[src/rtl/mo_demont.sv]
// rtl/mo_demont.sv - Montgomery-domain exit: (in_data * 2^SHIFT_CNT) mod Q by repeated modular doubling
//
// Purpose: normalises a signed multiplier result in -Q..Q into 0..Q-1, then applies
//   SHIFT_CNT modular doublings. One operand is in flight at a time.
// Ports:
//   clk        - clock, rising edge
//   rst        - asynchronous active-high reset
//   in_valid   - in_data valid
//   in_ready   - block accepts an operand (IDLE only)
//   in_data    - signed `MUL_STAGE_CNT+1 bit operand, range -Q..Q
//   out_valid  - out_data valid (DONE only)
//   out_ready  - consumer accepts out_data
//   out_data   - unsigned `MUL_STAGE_CNT bit result, 0..Q-1
// Configuration: define MO_DEMONT_2BIT_EN for two doublings per SHIFT cycle.

`ifndef MUL_STAGE_CNT
`define MUL_STAGE_CNT 12
`endif

module mo_demont #(
  parameter int Q         = 3329,
  parameter int SHIFT_CNT = `MUL_STAGE_CNT
) (
  input  logic                        clk,
  input  logic                        rst,
  input  logic                        in_valid,
  output logic                        in_ready,
  input  logic signed [`MUL_STAGE_CNT:0] in_data,
  output logic                        out_valid,
  input  logic                        out_ready,
  output logic [`MUL_STAGE_CNT-1:0]   out_data
);

  localparam int W  = `MUL_STAGE_CNT;
  // Two guard bits: one for the sign, one so 2*acc (< 2Q) never overflows.
  localparam int AW = W + 2;
  localparam int CW = $clog2(SHIFT_CNT + 2);
  localparam logic signed [AW-1:0] QA = AW'(Q);

  typedef enum logic [1:0] {IDLE, NORM, SHIFT, DONE} state_t;

  state_t                 state, state_next;
  logic signed [AW-1:0]   acc, acc_next;
  logic [CW-1:0]          cnt, cnt_next;

  // One modular doubling; input is already in 0..Q-1 so one subtract suffices.
  function automatic logic signed [AW-1:0] dbl_mod(input logic signed [AW-1:0] a);
    logic signed [AW-1:0] t;
    t = a <<< 1;
    if (t >= QA) t = t - QA;
    return t;
  endfunction

  always_ff @(posedge clk or posedge rst) begin
    if (rst) begin
      state <= IDLE;
      acc   <= '0;
      cnt   <= '0;
    end else begin
      state <= state_next;
      acc   <= acc_next;
      cnt   <= cnt_next;
    end
  end

  always_comb begin
    state_next = state;
    acc_next   = acc;
    cnt_next   = cnt;
    in_ready   = 1'b0;
    out_valid  = 1'b0;
    case (state)
      IDLE: begin
        in_ready = 1'b1;
        if (in_valid) begin
          acc_next   = {in_data[W], in_data};
          state_next = NORM;
        end
      end
      NORM: begin
        if (acc < 0)        acc_next = acc + QA;
        else if (acc >= QA) acc_next = acc - QA;
        cnt_next   = '0;
        state_next = (SHIFT_CNT == 0) ? DONE : SHIFT;
      end
      SHIFT: begin
`ifdef MO_DEMONT_2BIT_EN
        // Odd SHIFT_CNT: the final cycle falls back to a single doubling.
        if (int'(cnt) + 2 <= SHIFT_CNT) begin
          acc_next = dbl_mod(dbl_mod(acc));
          cnt_next = cnt + CW'(2);
        end else begin
          acc_next = dbl_mod(acc);
          cnt_next = cnt + CW'(1);
        end
`else
        acc_next = dbl_mod(acc);
        cnt_next = cnt + CW'(1);
`endif
        if (int'(cnt_next) >= SHIFT_CNT) state_next = DONE;
      end
      DONE: begin
        out_valid = 1'b1;
        if (out_ready) state_next = IDLE;
      end
      default: state_next = IDLE;
    endcase
  end

  assign out_data = acc[W-1:0];

endmodule

[config.mk]
export PLATFORM = asap7
export DESIGN_NAME = mo_demont
export DESIGN_NICKNAME = d
export VERILOG_FILES = /design/src/rtl/mo_demont.sv
export SDC_FILE = /design/constraint.sdc
export NUM_CORES = 1
export LEC_CHECK = 0
export BUFFER_PORTS_ARGS = -buffer_cell BUFx2_ASAP7_75t_R
export CAP_MARGIN = 20
export CORE_MARGIN = 1.2
export CORE_UTILIZATION = 59
export CORNER = WC
export DETAILED_ROUTE_END_ITERATION = 10
export MAX_ROUTING_LAYER = M5
export PLACE_DENSITY = 0.88
export SLEW_MARGIN = 40
export SYNTH_ARGS = -nofsm -noshare
export SYNTH_HDL_FRONTEND = slang
export SYNTH_SLANG_ARGS = --single-unit
[constraint.sdc]
# times in ps, capacitances in fF
create_clock -name clk -period 520 [get_ports clk]
set_input_delay 104 -clock clk [delete_from_list [all_inputs] [get_ports clk]]
set_output_delay 104 -clock clk [all_outputs]
set_load 1 [all_outputs]
==> results by group, run 1 <==
Worst setup path
  – R2r endpoint: acc[9]$_DFFE_PP0P_
  – Worst EP required: 568 ps
  – Crit. Startpoint: acc[3]$_DFFE_PP0P_
  – WP data arrival: 537 ps
  – End point of the critical path: acc[9]$_DFFE_PP0P_
  – Reg2reg start: acc[3]$_DFFE_PP0P_
  – R2R Setup Slk: 31 ps
  – Startpoint Class: flop
  – Worst reg-to-reg path cell count: 6
  – Critical path type: reg -> reg
  – CP Max Fanout: 11
  – Crit. End Element: flop

Drt
  – Via/cell ratio: 7.22
  – M3 WL: 338 um
  – Wire length per cell: 1.85 um
  – M4 WL: 61 um
  – DR vias: 2519
  – DRC violations left: 0
  – Routed wire length: 647 um
  – M2 Routed Length: 227 um
  – 1st-pass router iterations: 3
  – Initial detailed-routing violation count: 49
  – Final ANT Viol Nets: 0

Power
  – Max rail drop VDD: 0.00293 V
  – PwrDens: 12200 nW/um^2
  – Logic pwr share: 0.751
  – Switching pwr: 195 uW
  – Clock Power Share: 0.041
  – Switch share: 0.459
  – Reg power frac: 0.208
  – Leak: 0.323 uW
  – Power Internal: 230 uW

CTS
  – Worst-Skew Late Latency: 73 ps
  – CTS clock-pin slew for the worst setup and hold paths: 61 ps
  – TritonCTS clock tree: built
  – Num CTS Buffers: 3
  – Postcts setup bufs: 0
  – CTS Hold Buffers Added: 0
  – H-Tree Depth: 1
  – CTS Sinks: 20
  – Clock Tree Buf Depth: 2
  – Clock root cell: BUFx2
  – CTS resizes: 0

Cells and area
  – Area Growth Syn to Fin: 13.2%
  – Most frequent cells in the layout: BUFx2 (56), AO21x1 (26), INVx1 (24)
  – Share of layout cells above drive strength 1: 0.384
  – Final nets: 315
  – Antenna diode count: 0
  – Commonest non-fill, non-tap cell in the layout: BUFx2
  – Post-route cell area: 34.7 um^2

Synthesis
  – Distinct cell type count after synthesis: 34
  – Mean Syn Cell Area: 0.122 um^2
  – Main synth FF type: DFFASRHQNx1
  – FF+latch count, synth: 20
  – Synth Instances: 252
  – Mapped cell area: 30.7 um^2
  – YS warnings: 1
  – Complex-gate fraction of the synthesized area: 0.330
  – Sequential fraction of the synthesis area: 0.247
  – Largest family of logic cells by synthesized area: compound AO/OA/AOI/OAI gates
  – Xor/xnor share of the synthesized area: 0.0789
  – Simple-gate share of the synthesized area: 0.226
  – Adder-cell share of the synthesized area: 0
  – Async set-reset flop share out of synthesis: 1.00

Global route
  – Global-route wire length before repair: 1040 um
  – GRT Total Usage: 0.115
  – Grt ovf: 0
  – Largest net degree at the start of global routing: 14
  – Vias in the first global route: 2291

Placement
  – DP Area: 34.4 um^2
  – GPL Wtd Cong: 0.655
  – Dpl hpwl: 491 um
  – Buffers on Ports: 30

Die
  – Initial Util: 0.613
  – Std-Cell Rows: 26
  – Die H: 9.61 um
  – Die W: 9.61 um
  – Core area: 50.0 um^2
  – IO Count: 31
  – DIE AREA: 92.4 um^2

STA
  – Worst-Margin Slew: 167 ps
  – Final setup violating endpoints: 0
  – Final setup TNS: 0 ps
  – Clk_skew: 8.23 ps
  – Final period util: 0.941
  – Fin. Hold Viols: 0
  – Relative slew slack: 0.479
  – RSZ-0062 raised after global routing: false
  – Minimum clock period: 489 ps
  – Max Transition Viols Final: 0
  – Timing-limited maximum frequency: 2040 MHz

Hold path
  – Min-Delay Path Class: in -> reg

Job
  – MaxCap Viol Count: 0

Outcome
  – Outcome: complete, no violations
per-layer routing:
layer	global-route usage	share of wire	up-vias
M1	-	-	953
M5	0.0246	0.031	0
M4	0.0150	0.094	23
M6	-	0	0
M2	0.191	0.35	1379
M7	-	0	-
M3	0.194	0.52	164
registers in the layout, indices dropped and copies added (netlist names):
signal,cells
state,2
cnt,4
acc,14
kinds of logic after synthesis:
kind of cell	count (synthesis)
AO/OA/AOI/OAI	86
XOR/XNOR	15
buffers and inverters	56
flip-flops	20
other	1
AND/OR/NAND/NOR	74
stage by stage:
step	hold WS (ps)	util	power [uW]	instances	setup slack, ps
global placement	115	0.688	402	345	53.5
floorplan	96.3	-	370	271	53.0
finish	35.1	0.694	425	349	30.7
global route	30.2	0.694	442	349	20.4
CTS	32.5	0.694	423	349	41.1
detailed placement	118	0.688	405	345	44.8
worst min path at each step:
stage / to / start / slack (ps) / depth (start not counted)
after floorplan: state[1]$_DFFE_PP0P_ / out_ready / 96 / 1
after global placement: cnt[3]$_DFFE_PP0P_ / cnt[3]$_DFFE_PP0P_ / 115 / 2
after detailed placement: cnt[3]$_DFFE_PP0P_ / cnt[3]$_DFFE_PP0P_ / 118 / 2
after CTS: state[1]$_DFFE_PP0P_ / out_ready / 32 / 2
after global routing: state[1]$_DFFE_PP0P_ / out_ready / 30 / 2
final: state[1]$_DFFE_PP0P_ / out_ready / 35 / 2
layout make-up:
class	count	area, um^2
Fill cell	275	15.3
Tap cell	52	1.52
Sequential cell	20	7.58
Timing Repair Buffer	53	3.86
Tie cell	20	0.875
Clock buffer	3	0.219
Inverter	25	1.11
Clock inverter	1	0.0729
Multi-Input combinational cell	175	19.5
cell usage after synthesis, drive strengths merged, types with 2 or more instances:
cell | count | area (um^2)
AND2 | 12 | 1.05
AND3 | 13 | 1.14
AND4 | 7 | 0.714
AO21 | 26 | 2.27
AO22 | 5 | 0.656
AO221 | 5 | 0.729
AO32 | 3 | 0.350
AOI21 | 9 | 1.05
AOI22 | 2 | 0.292
AOI221 | 2 | 0.408
BUF | 31 | 2.46
DFFASRHQN | 20 | 7.58
INV | 25 | 1.11
NAND2 | 15 | 1.31
NOR2 | 7 | 0.612
OA21 | 10 | 1.02
OA211 | 9 | 1.05
OA22 | 4 | 0.583
OA31 | 2 | 0.437
OAI21 | 6 | 0.700
OR2 | 2 | 0.175
OR3 | 10 | 0.875
OR4 | 6 | 0.612
XNOR2 | 15 | 2.42
power by group through the flow:
| stage | clock [uW] | combinational (uW) | sequential [uW] |
|---|---|---|---|
| 6_report | 17.4 | 319 | 88.4 |
| 5_1_grt | 18.4 | 334 | 90.0 |
| 4_1_cts | 17.7 | 317 | 88.0 |
| 3_5_place_dp | 0 | 316 | 89.3 |
| 3_3_place_gp | 0 | 313 | 88.6 |
| 2_1_floorplan | 0 | 290 | 80.1 |
worst max-delay path: stages (launching register included):
cell	delay, ps
DFFASRHQNx1	118
AND5x2	72
AOI21x1	27
OAI21x1	41
AO21x1	100
BUFx2	70
OA21x2	38
(Power assumes the default switching activity.)
==> run 2: changes to the inputs <==
Settings changed: BUFFER_PORTS_ARGS -buffer_cell BUFx2_ASAP7_75t_R to unset, CORE_UTILIZATION 59 to 64, DONT_BUFFER_PORTS set to 1, PLACE_DENSITY 0.88 to 0.87.
==> run 2 against run 1 <==
Compared with the run above:
- combinational power shrank 3%
- sequential power up 5.3%
- first-iteration DRC count decreased by 14%
- clock power hardly changed
- clock skew fell by 1.4 ps
- via count fell by 2.6%
- fmax decreased by 1.1%
- sequential share of layout area up 1.4 points
- critical endpoint unchanged
- flip-flop and latch count is the same
- global-route usage grew 0.40 points
- final area fell by 6.0%
- die area fell by 5.9%
==> results by group, run 2 (synthesis results as in run 1) <==
Cells and area
  – Number of fill cells: 245
  – Area occupied by multi-input gates: 19.5 um^2
  – Register with the most flip-flops: acc
  – Share of layout cells above drive strength 1: 0.315
  – Area Growth Syn to Fin: 6.37%
  – Top Registers: acc: 14 flops, cnt: 4 flops, state: 2 flops
  – Most frequent cells in the layout: AO21x1 (26), INVx1 (24), BUFx2 (23)
  – Commonest non-fill, non-tap cell in the layout: AO21x1
  – Max reg flops: 14
  – Antenna diode count: 0
  – Register Area: 7.58 um^2
  – Final nets: 285
  – Post-route cell area: 32.6 um^2

Global route
  – Vias in the first global route: 2228
  – GRT Total Usage: 0.119
  – Grt ovf: 0
  – Largest net degree at the start of global routing: 21
  – Global-route wire length before repair: 1050 um

STA
  – Final setup TNS: 0 ps
  – Final period util: 0.952
  – Minimum clock period: 495 ps
  – Worst-Margin Slew: 160 ps
  – Clk_skew: 6.83 ps
  – Max Transition Viols Final: 0
  – RSZ-0062 raised after global routing: false
  – Timing-limited maximum frequency: 2020 MHz
  – Fin. Hold Viols: 0
  – Final setup violating endpoints: 0
  – Relative slew slack: 0.499

Die
  – IO Count: 31
  – Die W: 9.32 um
  – Initial Util: 0.663
  – Std-Cell Rows: 25
  – Core area: 46.3 um^2
  – Die H: 9.32 um
  – DIE AREA: 86.9 um^2

Worst setup path
  – Crit path max-delay family: compound AO/OA/AOI/OAI gates
  – Worst EP required: 568 ps
  – WP data arrival: 543 ps
  – Critical path type: reg -> reg
  – Startpoint Class: flop
  – Worst stage delay on the critical path: 145 ps
  – CP max stage cell: DFFASRHQNx1
  – Crit. End Element: flop
  – CP Max Fanout: 11
  – CP Cell Sequence: AND5x2 -> AOI21x1 -> OAI21x1 -> AO21x1 -> BUFx3 -> OA21x2
  – CP Buf/Inv Count: 1

CTS
  – H-Tree Depth: 1
  – CTS resizes: 0
  – Num CTS Buffers: 3
  – TritonCTS clock tree: built
  – Clock root cell: BUFx2
  – CTS Sinks: 20
  – Postcts setup bufs: 0
  – Worst-Skew Late Latency: 73 ps
  – CTS Hold Buffers Added: 0
  – Clock Tree Buf Depth: 2
  – CTS clock-pin slew for the worst setup and hold paths: 60 ps

Drt
  – Final ANT Viol Nets: 0
  – Initial detailed-routing violation count: 42
  – Via/cell ratio: 7.74
  – 1st-pass router iterations: 4
  – Routed wire length: 652 um
  – Wire length per cell: 2.06 um
  – DR vias: 2453
  – DRC violations left: 0

Placement
  – DP Area: 32.4 um^2
  – GPL Wtd Cong: 0.625
  – Buffers on Ports: 0
  – Dpl hpwl: 493 um

Hold path
  – Min-Delay Path Class: in -> reg

Job
  – MaxCap Viol Count: 0

Power
  – Leak: 0.299 uW
  – Max rail drop VDD: 0.00269 V
  – PwrDens: 12800 nW/um^2

Outcome
  – Outcome: complete, no violations
[run 2: changes by cell type in the layout (fill, tap and decap cells not counted)]
| cell | delta |
|---|---|
| BUFx6f | +2 |
| BUFx2 | -33 |
| BUFx3 | +1 |
[run 2: worst paths after layout]
path / to / slack [ps] / from / cells after the start
min: state[1]$_DFFE_PP0P_ / 7 / out_ready / 1
max in group asynchronous: acc[3]$_DFFE_PP0P_ / 430 / rst / 2
max: acc[9]$_DFFE_PP0P_ / 25 / acc[0]$_DFFE_PP0P_ / 6
min reg2reg: acc[1]$_DFFE_PP0P_ / 112 / acc[1]$_DFFE_PP0P_ / 1
min in group asynchronous: acc[11]$_DFFE_PP0P_ / 49 / rst / 2
max reg2reg: acc[9]$_DFFE_PP0P_ / 25 / acc[0]$_DFFE_PP0P_ / 6
[run 2: routing by layer]
| layer | global-route usage | routed length (um) | vias to the layer above | part of all wire |
|---|---|---|---|---|
| M4 | 0.0196 | 61 | 25 | 0.094 |
| M7 | - | 0 | - | 0 |
| M3 | 0.199 | 336 | 201 | 0.52 |
| M2 | 0.195 | 227 | 1333 | 0.35 |
| M5 | 0.0272 | 27 | 0 | 0.041 |
| M6 | - | 0 | 0 | 0 |
| M1 | - | - | 894 | - |
[run 2: area by class of cell]
| cell class | instances | share of cell area |
|---|---|---|
| Sequential cell | 20 | 0.232 |
| Tap cell | 50 | 0.0447 |
| Multi-Input combinational cell | 175 | 0.597 |
| Clock inverter | 1 | 0.00223 |
| Tie cell | 20 | 0.0268 |
| Timing Repair Buffer | 23 | 0.0563 |
| Clock buffer | 3 | 0.00670 |
| Inverter | 25 | 0.0339 |
[run 2: metrics by stage]
| step | hold slack [ps] | cells | worst slack, ps | power [uW] | util |
|---|---|---|---|---|---|
| after global routing | 2.14 | 317 | 10.2 | 434 | 0.705 |
| final | 6.72 | 317 | 25.2 | 419 | 0.705 |
| after global placement | 96.8 | 313 | 46.0 | 393 | 0.699 |
| after detailed placement | 96.9 | 313 | 39.5 | 398 | 0.699 |
| after floorplan | 96.3 | 271 | 53.0 | 370 | - |
| after CTS | 4.71 | 317 | 31.4 | 415 | 0.705 |
[run 2: report_power, final]
| group | switching (uW) | total [uW] | internal [uW] |
|---|---|---|---|
| clock | 12.2 | 17.6 | 5.36 |
| sequential | 29.2 | 93.1 | 63.9 |
| combinational | 154 | 308 | 154 |
| total | 195 | 419 | 223 |
==> run 3: changes to the inputs <==
Settings changed: CELL_PAD_IN_SITES_DETAIL_PLACEMENT set to 1, CELL_PAD_IN_SITES_GLOBAL_PLACEMENT set to 1, CORE_UTILIZATION 64 to 50, PLACE_DENSITY 0.87 to 0.83.
==> run 3 against run 2 <==
Compared with the run above:
- non-clock buffer count unchanged
- worst setup slack got worse by 5.8 ps
- combinational power decreased by 1%
- final area about the same
- fmax decreased by 1.2%
- routed wire length increased by 7.7%
- count of clock-buffer cells in the layout unchanged
- largest power group unchanged
==> results by group, run 3 (synthesis results as in run 1) <==
Hold path
  – Endpoint of the worst hold path: state[1]$_DFFE_PP0P_
  – Hold path depth: 1
  – Hold Path Origin: out_ready
  – Min-Delay Path Class: in -> reg

Cells and area
  – Max reg flops: 14
  – Commonest non-fill, non-tap cell in the layout: AO21x1
  – Number of fill cells: 448
  – Area Growth Syn to Fin: 6.46%
  – Antenna diode count: 0
  – Most frequent cells in the layout: AO21x1 (26), BUFx2 (25), INVx1 (24)
  – Top Registers: acc: 14 flops, cnt: 4 flops, state: 2 flops
  – Share of layout cells above drive strength 1: 0.315
  – Register with the most flip-flops: acc
  – Final nets: 285

CTS
  – Num CTS Buffers: 3
  – Clock root cell: BUFx2
  – Clock Tree Buf Depth: 2
  – CTS Hold Buffers Added: 0
  – H-Tree Depth: 1
  – TritonCTS clock tree: built
  – Worst-Skew Late Latency: 71 ps
  – Postcts setup bufs: 0
  – CTS resizes: 0
  – CTS Sinks: 20
  – CTS clock-pin slew for the worst setup and hold paths: 59 ps

Worst setup path
  – R2r endpoint: acc[9]$_DFFE_PP0P_
  – WP data arrival: 553 ps
  – Startpoint Class: flop
  – R2R Setup Slk: 19 ps
  – Reg2reg start: acc[4]$_DFFE_PP0P_
  – Critical path type: reg -> reg
  – Crit. End Element: flop
  – Worst EP required: 573 ps
  – Worst reg-to-reg path cell count: 7
  – CP Max Fanout: 11

Global route
  – Largest net degree at the start of global routing: 21
  – GRT Total Usage: 0.110
  – Vias in the first global route: 2263
  – Grt ovf: 0
  – Global-route wire length before repair: 1120 um

Job
  – MaxCap Viol Count: 0

Die
  – Die W: 10.2 um
  – Die H: 10.2 um
  – IO Count: 31
  – DIE AREA: 105 um^2
  – Std-Cell Rows: 28
  – Initial Util: 0.522
  – Core area: 58.8 um^2

STA
  – Final period util: 0.963
  – Worst-Margin Slew: 153 ps
  – Relative slew slack: 0.522
  – Minimum clock period: 501 ps
  – Clk_skew: 6.73 ps
  – Timing-limited maximum frequency: 2000 MHz
  – Fin. Hold Viols: 0
  – Max Transition Viols Final: 0
  – Final setup violating endpoints: 0
  – Final hold slack: 9.24 ps
  – RSZ-0062 raised after global routing: false
  – Final setup TNS: 0 ps

Drt
  – DR vias: 2362
  – Routed wire length: 702 um
  – Final ANT Viol Nets: 0
  – Wire length per cell: 2.17 um
  – DRC violations left: 0
  – Initial detailed-routing violation count: 38
  – Via/cell ratio: 7.31
  – 1st-pass router iterations: 2

Power
  – Leak: 0.294 uW
  – Max rail drop VDD: 0.00267 V
  – PwrDens: 12600 nW/um^2

Placement
  – Dpl hpwl: 542 um
  – Buffers on Ports: 0
  – GPL Wtd Cong: 0.739

Outcome
  – Outcome: complete, no violations
## run 3: final cells by class
cell class / instances / area [um^2] / share of cell area
inverters: 25 / 1.11 / 0.0339
repair buffers: 23 / 1.69 / 0.0518
tie cells: 20 / 0.875 / 0.0268
well taps: 56 / 1.63 / 0.0500
flip-flops and latches: 20 / 7.58 / 0.232
clock inverters: 1 / 0.0729 / 0.00223
multi-input cells: 175 / 19.5 / 0.597
clock buffers: 3 / 0.219 / 0.00669
## run 3: how the worst max path moves through the flow
stage,startpoint,end,depth (start not counted)
after floorplan,acc[3]$_DFFE_PP0P_,acc[12]$_DFFE_PP0P_,7
after global placement,acc[4]$_DFFE_PP0P_,acc[9]$_DFFE_PP0P_,7
after detailed placement,acc[4]$_DFFE_PP0P_,acc[9]$_DFFE_PP0P_,6
after CTS,acc[4]$_DFFE_PP0P_,acc[9]$_DFFE_PP0P_,7
after global routing,acc[4]$_DFFE_PP0P_,acc[9]$_DFFE_PP0P_,6
final,acc[4]$_DFFE_PP0P_,acc[9]$_DFFE_PP0P_,7
## run 3: metrics by stage
step / area [um^2] / instances / util / setup WS [ps] / power (uW)
2_1_floorplan: 31.5 / 271 / - / 53.0 / 370
3_3_place_gp: 32.4 / 319 / 0.551 / 39.9 / 392
3_5_place_dp: 32.4 / 319 / 0.551 / 25.6 / 396
4_1_cts: 32.7 / 323 / 0.556 / 20.9 / 413
5_1_grt: 32.7 / 323 / 0.556 / 4.39 / 433
6_report: 32.7 / 323 / 0.556 / 19.4 / 413
## run 3: routing by layer
layer | wire length (um) | track usage | up-vias
M4 | 63 | 0.0179 | 20
M6 | 0 | - | 0
M2 | 260 | 0.184 | 1321
M3 | 352 | 0.186 | 127
M1 | - | - | 894
M7 | 0 | - | -
M5 | 25 | 0.0199 | 0
## run 3: report_power, final
part | internal, uW | switching (uW) | leakage, uW | total (uW)
Clock | 5.36 | 12.0 | 0.00389 | 17.3
Combinational | 150 | 154 | 0.242 | 304
Sequential | 63.9 | 27.7 | 0.0481 | 91.6
Total | 219 | 194 | 0.294 | 413
## run 3: worst max-delay path: stages, from the launching register on
cell and delay (ps):
DFFASRHQNx1 136, AND5x2 71, AOI21x1 30, OAI21x1 37, AO21x1 85, BUFx2 65, NAND2x1 20, OA21x2 37
